### src/rtl/lsu_stage.sv
// Execute-to-writeback load/store stage: forwards ALU results, or runs one
// req/ack data-memory transaction with byte-lane strobes and load extension.
module lsu_stage #(
   parameter int DATA_WIDTH     = 32,
   parameter int ADDR_WIDTH     = 32,
   parameter int REG_ADDR_WIDTH = 5
) (
   input  logic                      clk,
   input  logic                      rst,
   input  logic                      in_valid,
   output logic                      in_ready,
   input  logic [DATA_WIDTH-1:0]     alu_result,
   input  logic [DATA_WIDTH-1:0]     store_data,
   input  logic                      is_load,
   input  logic                      is_store,
   input  logic [2:0]                funct3,
   input  logic [REG_ADDR_WIDTH-1:0] rd_in,
   output logic                      mem_req,
   output logic                      mem_we,
   output logic [ADDR_WIDTH-1:0]     mem_addr,
   output logic [DATA_WIDTH-1:0]     mem_wdata,
   output logic [3:0]                mem_wstrb,
   input  logic [DATA_WIDTH-1:0]     mem_rdata,
   input  logic                      mem_ack,
   output logic                      wb_valid,
   output logic [DATA_WIDTH-1:0]     wb_data,
   output logic [REG_ADDR_WIDTH-1:0] wb_rd,
   output logic                      misaligned,
   output logic                      o_dbg_state
);

   // Handshake: an op transfers on a rising edge where in_valid && in_ready;
   // a memory request completes on the first edge where mem_req && mem_ack.
   typedef enum logic {S_IDLE = 1'b0, S_MEM = 1'b1} state_t;

   localparam logic [1:0] SZ_B = 2'd0;
   localparam logic [1:0] SZ_H = 2'd1;
   localparam logic [1:0] SZ_W = 2'd2;

   state_t                    r_state;
   logic                      r_is_load;
   logic                      r_unsigned;
   logic [1:0]                r_size;
   logic [1:0]                r_off;
   logic [REG_ADDR_WIDTH-1:0] r_rd;

   logic                      w_accept;
   logic                      w_is_mem;
   logic [1:0]                w_off;
   logic [1:0]                w_size;
   logic                      w_misaligned;
   logic [DATA_WIDTH-1:0]     w_wdata;
   logic [3:0]                w_wstrb;
   logic [DATA_WIDTH-1:0]     w_rd_shift;
   logic [DATA_WIDTH-1:0]     w_ld_data;

   assign in_ready    = (r_state == S_IDLE);
   assign o_dbg_state = r_state;
   assign w_accept    = in_valid && in_ready;
   assign w_is_mem    = is_load || is_store;
   assign w_off       = alu_result[1:0];

   // Undefined width codes (011, 11x) fall into the word case.
   always_comb begin
      w_size = SZ_W;
      case (funct3[1:0])
         2'b00:   w_size = SZ_B;
         2'b01:   w_size = SZ_H;
         default: w_size = SZ_W;
      endcase
   end

   assign w_misaligned = ((w_size == SZ_H) && w_off[0]) ||
                         ((w_size == SZ_W) && (w_off != 2'b00));

   always_comb begin
      w_wdata = store_data;
      w_wstrb = 4'b1111;
      case (w_size)
         SZ_B: begin
            w_wdata = {4{store_data[7:0]}};
            w_wstrb = 4'b0001 << w_off;
         end
         SZ_H: begin
            w_wdata = {2{store_data[15:0]}};
            w_wstrb = 4'b0011 << w_off;
         end
         default: begin
            w_wdata = store_data;
            w_wstrb = 4'b1111;
         end
      endcase
   end

   // Bring the addressed lane down to bit 0, then extend to full width.
   assign w_rd_shift = mem_rdata >> {r_off, 3'b000};

   always_comb begin
      w_ld_data = mem_rdata;
      case (r_size)
         SZ_B:    w_ld_data = {{(DATA_WIDTH-8){~r_unsigned & w_rd_shift[7]}},
                               w_rd_shift[7:0]};
         SZ_H:    w_ld_data = {{(DATA_WIDTH-16){~r_unsigned & w_rd_shift[15]}},
                               w_rd_shift[15:0]};
         default: w_ld_data = mem_rdata;
      endcase
   end

   always_ff @(posedge clk) begin
      if (rst) begin
         r_state    <= S_IDLE;
         r_is_load  <= 1'b0;
         r_unsigned <= 1'b0;
         r_size     <= SZ_B;
         r_off      <= 2'b00;
         r_rd       <= '0;
         mem_req    <= 1'b0;
         mem_we     <= 1'b0;
         mem_addr   <= '0;
         mem_wdata  <= '0;
         mem_wstrb  <= 4'b0000;
         wb_valid   <= 1'b0;
         wb_data    <= '0;
         wb_rd      <= '0;
         misaligned <= 1'b0;
      end else begin
         wb_valid   <= 1'b0;
         misaligned <= 1'b0;
         case (r_state)
            S_IDLE: begin
               if (w_accept) begin
                  if (!w_is_mem) begin
                     wb_valid <= 1'b1;
                     wb_data  <= alu_result;
                     wb_rd    <= rd_in;
                  end else if (w_misaligned) begin
                     misaligned <= 1'b1;
                  end else begin
                     mem_req    <= 1'b1;
                     mem_we     <= is_store;
                     mem_addr   <= {alu_result[ADDR_WIDTH-1:2], 2'b00};
                     mem_wdata  <= is_store ? w_wdata : '0;
                     mem_wstrb  <= is_store ? w_wstrb : 4'b0000;
                     r_is_load  <= is_load;
                     r_unsigned <= funct3[2];
                     r_size     <= w_size;
                     r_off      <= w_off;
                     r_rd       <= rd_in;
                     r_state    <= S_MEM;
                  end
               end
            end
            S_MEM: begin
               if (mem_ack) begin
                  mem_req   <= 1'b0;
                  mem_we    <= 1'b0;
                  mem_wstrb <= 4'b0000;
                  r_state   <= S_IDLE;
                  if (r_is_load) begin
                     wb_valid <= 1'b1;
                     wb_data  <= w_ld_data;
                     wb_rd    <= r_rd;
                  end
               end
            end
            default: r_state <= S_IDLE;
         endcase
      end
   end

endmodule

### config.mk
export PLATFORM = ihp-sg13g2
export DESIGN_NAME = lsu_stage
export DESIGN_NICKNAME = d
export VERILOG_FILES = /design/src/rtl/lsu_stage.sv
export SDC_FILE = /design/constraint.sdc
export NUM_CORES = 1
export LEC_CHECK = 0
export ABC_AREA = 1
export BUFFER_PORTS_ARGS = -buffer_cell sg13g2_buf_2
export CAP_MARGIN = 5
export CORE_MARGIN = 22
export CORE_UTILIZATION = 50
export DETAILED_ROUTE_END_ITERATION = 8
export PLACE_DENSITY = 0.89
export SYNTH_ARGS = -nofsm -noshare
export SYNTH_HDL_FRONTEND = slang
export SYNTH_SLANG_ARGS = --single-unit
### constraint.sdc
create_clock -name clk -period 1.7 [get_ports clk]
set_input_delay 0.34 -clock clk [delete_from_list [all_inputs] [get_ports clk]]
set_output_delay 0.34 -clock clk [all_outputs]
set_load 0.02 [all_outputs]
; ---- Word-level counts from Yosys, hierarchy flattened
; Cells that the tools add are included.
; Widths: inputs -> output; s select.
[totals]
regBits = 119
latchBits = 0
ram_bits = 0
rom_bits = 0
output_inout_bits = 111
memories = 0
[classes]
n_addsub = 0
mul = 0
div_mod_pow = 0
n_lt_le_gt_ge = 0
eq_ne = 10
shifts = 3
muxes = 41
n_bitwise = 7
reduce_logical = 13
[ops]
columns = cell, count
row1 = $pmux 32 s2, 3
row2 = $mux 32, 5
row3 = $shr 32x5->16, 1
row4 = $mux 4, 5
row5 = $mux 5, 4
row6 = $mux 1, 16
row7 = $pmux 4 s2, 2
row8 = $reduce_and 4->1, 3
row9 = $pmux 5 s2, 1
row10 = $pmux 1 s2, 4
row11 = $eq 2x1->1 const B, 3
row12 = $logic_not 2->1, 3
row13 = $ne 2x1->1 const B, 3
row14 = $ne 2x2->1 const B, 3
row15 = $not 1->1, 5
row16 = $pmux 2 s2, 1
row17 = $reduce_or 4->1, 1
row18 = $shl 1x2->4 const A, 1
row19 = $shl 2x2->4 const A, 1
row20 = $logic_and 1x1->1, 3
row21 = $and 1x1->1, 2
row22 = $eq 2x2->1 const B, 1
row23 = $logic_or 1x1->1, 2
row24 = $reduce_bool 2->1, 1

; ---- Logic depth before layout (Yosys ltp)
[depth]
depth_word = 9
ltp_mapped = 12
ltp_nobuf = 11

; ---- Worst setup path after synthesis
; No wires, ideal clock.
[synth_timing]
path_type = input to register
start = input port is_load
end = register wb_data[21]
setup_time_ns = 0.117
t_arrival_ns = 1.095
t_required_ns = 1.583
setup_slack_ns = 0.488
stages = 11
n_path_buf = 2
cell_sequence = nor2_1 > nand3_1 > nand2_2 > inv_2 > nor2_2 > inv_4 > buf_8 > buf_16 > a21oi_1 > nand2_2 > nand2_2
[synth_via]
elab_chain_len = 3
[synth_rtl]
columns = item, line
row1 = from (decl), 14  ; input logic is_load,
row2 = $logic_or 1x1->1, 60  ; assign w_is_mem = is_load || is_store;
row3 = $ne 2x2->1 (no source line), n/a
row4 = $reduce_and 4->1 (no source line), n/a
row5 = to (signal assigned), 134  ; wb_data <= alu_result;
row6 = to (signal assigned), 161  ; wb_data <= w_ld_data;
row7 = to (decl), 26  ; output logic [DATA_WIDTH-1:0] wb_data,
; No other way between the ends.
; A chain may end at the register's enable or synchronous reset.

; ---- Worst setup path in the final report
[layout_timing]
start = register r_state, in the netlist o_dbg_state
end = output port in_ready
[layout_via]
elab_chain_len = 1
[layout_rtl]
columns = item, line
row1 = from (decl), 40  ; state_t r_state;
row2 = from (signal assigned), 111  ; r_state <= S_IDLE;
row3 = from (signal assigned), 149  ; r_state <= S_MEM;
row4 = from (signal assigned), 158  ; r_state <= S_IDLE;
row5 = $not 1->1 (no source line), n/a
row6 = to (decl), 11  ; output logic in_ready,
; No other way between the ends.

==> impl_metrics.json <==
{
  "rsz0062_at_grt": "no",
  "worstPathArrival_ps": 1160,
  "whs_ps": 154,
  "area_delta_synth_final_pct": 37.8,
  "io_buffers": 218,
  "syn-mean-instance-area_sq_um": 14.6,
  "crit_required_ps": 1360,
  "postCtsHoldBufs": 0,
  "synth_seq_cells": 119,
  "hold_viol": 0,
  "n_antenna_cell": 0,
  "tightest_slew_ps": 279,
  "cts_tree": "done",
  "dr.pass1.iters": 5,
  "routedWlPerCell_um": 26.2,
  "end_kind": "output pin",
  "grt_pass1_wl_um": 47400,
  "maxCapViolCount": 0,
  "chipHeight_um": 196,
  "die_x_um": 196,
  "maxSlewViolCount": 0,
  "ys_warn_count": 1,
  "antenna_left": 0,
  "finalCriticalPeriod_ps": 1500,
  "yosys.area_share.simple_pct": 17.4,
  "top_layer_used": "Metal5",
  "final_cell_mix": "225 x buf_2, 156 x nand2_1, 119 x dfrbpq_1, 119 x tiehi, 117 x a21oi_1",
  "p_leak_nw": 551,
  "utilization_pct": 69.5,
  "die_area_sq_um": 38400,
  "routed-wl-metal3_um": 13400,
  "clk_pin_slew_ps": 20,
  "synth_comb_area_leader": "compound AO/OA/AOI/OAI gates",
  "ys_types": 27,
  "drt-vias-per-instance": 5.53,
  "core_sq_um": 22900,
  "first_global_vias": 6623,
  "gp_congestion": 0.602,
  "drc": 0,
  "ys_seq_area_share_pct": 50.4,
  "dp_slack_ps": 69.7,
  "route.metal4.wl_um": 1750,
  "tapCellCount": 0,
  "failed_checks": "max-fanout violations",
  "synth_area_sq_um": 11600,
  "slew-limit-headroom_pct": 88.9,
  "fin_crit_sh_pct": 88.0,
  "synth_xor_area_share_pct": 0,
  "initial_utilization_pct": 50.4,
  "num_rows": 40,
  "worst_setup_path_start_kind": "flop",
  "tns_ps": 0,
  "cts_resized": 0,
  "drtIter0Drc": 494,
  "pwr_density_cell_nw_per_um2": 549,
  "dpl.hpwl_um": 25200,
  "synthMuxAreaShare_pct": 0.785,
  "irDropWorstVdd_mv": 7.05,
  "synth_compound_area_share_pct": 21.2,
  "nets": 1313,
  "wl_metal2_um": 16500,
  "cts_root_buf": "buf_8",
  "grt_antenna_before_repair": 0,
  "track_usage_pct": 11.0,
  "cts-buffers-inserted": 49,
  "htreeDepth": 5,
  "postCtsSetupRepairBufs": 0,
  "min-delay-path-class": "in -> reg",
  "layout_commonest_cell": "buf_2",
  "grt_remaining_overflow": 0,
  "routed_wl_um": 31700,
  "ioPinCount": 221,
  "fmax_mhz": 669,
  "drv_fanout": 1,
  "vias": 6696,
  "grt_max_degree": 17,
  "status": "finished with violations",
  "yosys-top-cells-area": "dfrbpq_1 50%, nand2_1 9.8%, a21oi_1 9.2%",
  "drive_above_1_share_pct": 25.8,
  "cts_buffer_depth": 3,
  "skew_ps": 8.37,
  "synth_largest_area_cell": "dfrbpq_1",
  "setup_ws_ps": 204,
  "finalSetupViolations": 0,
  "post-synth-top-area-fraction_pct": 50.4,
  "critPathMaxFanout": 8,
  "worstSkewPairLatency_ps": 370,
  "synthesis.instances": 791,
  "clock-sinks": 119,
  "setup.worst_path.class": "reg -> out"
}
==> metal layers <==
layer	vias to the layer above	track usage (%)
Metal5	-	0
Metal4	2	0.324
Metal3	281	16.5
Metal2	3026	28.6
Metal1	3387	-
==> cell usage after synthesis <==
library cell    n
nand2_1       156
a21oi_2         6
inv_8           1
o21ai_1       104
buf_4           8
nand3_1        17
buf_1          31
a21o_1          4
buf_8           7
nand2_2        20
nor2b_1         2
inv_1          88
a22oi_1        28
buf_16          1
nor3_1          5
nor2b_2         1
nor2_2          3
dfrbpq_1      119
a21oi_1       117
nand2b_1        8
inv_4           2
mux2_1          5
tielo           1
buf_2           7
inv_2           4
nor2_1         45
tiehi           1
==> area by class of cell <==
type                       count  area (sq um)
fill                        1105          7000
clock buffer                  49          1500
clock inverter                 9          49.0
tie                          121           878
sequential                   119          5830
inverter                      95           548
timing repair buffer         296          2570
multi-input combinational    521          4550
==> sequential cells by signal (all words and copies together) (netlist names) <==
register,flops
mem_wstrb,4
wb_rd,5
mem_wdata,32
mem_addr,30
mem_req,1
r_rd,5
o_dbg_state,1
r_off,2
misaligned,1
r_unsigned,1
wb_valid,1
r_size,2
wb_data,32
r_is_load,1
mem_we,1
==> per-stage QoR <==
stage	power (mW)	cells	instance area, sq um
after floorplan	4.52	910	12400
final	8.75	1210	15900
after detailed placement	4.84	1152	14400
after global placement	4.81	1152	14400
after CTS	8.77	1210	15900
after global routing	9.02	1210	15900
==> final timing paths <==
path                                    start           to  slack, ps  cells past startpoint
worst max-delay path              o_dbg_state     in_ready        200                      4
worst min-delay path            alu_result[7]  mem_addr[7]        150                      3
worst max register to register       r_off[0]  wb_data[28]        270                     12
worst min register to register    mem_addr[3]  mem_addr[3]        290                      2
==> cells by family after synthesis <==
family / Yosys count
buffers and inverters: 149
flip-flops: 119
multiplexers: 5
AO/OA/AOI/OAI: 259
AND/OR/NAND/NOR: 257
other: 2
==> power by group <==
group | switching, mW | internal, mW
Combinational | 0.513 | 0.280
Sequential | 0.0551 | 3.98
Clock | 1.12 | 2.80
Total | 1.69 | 7.06
==> worst max-delay path: stages (launching register included) <==
cell and delay, ps:
dfrbpq_1 230, inv_4 80, buf_2 140, buf_1 190
buf_2 150
(Power assumes the default switching activity.)
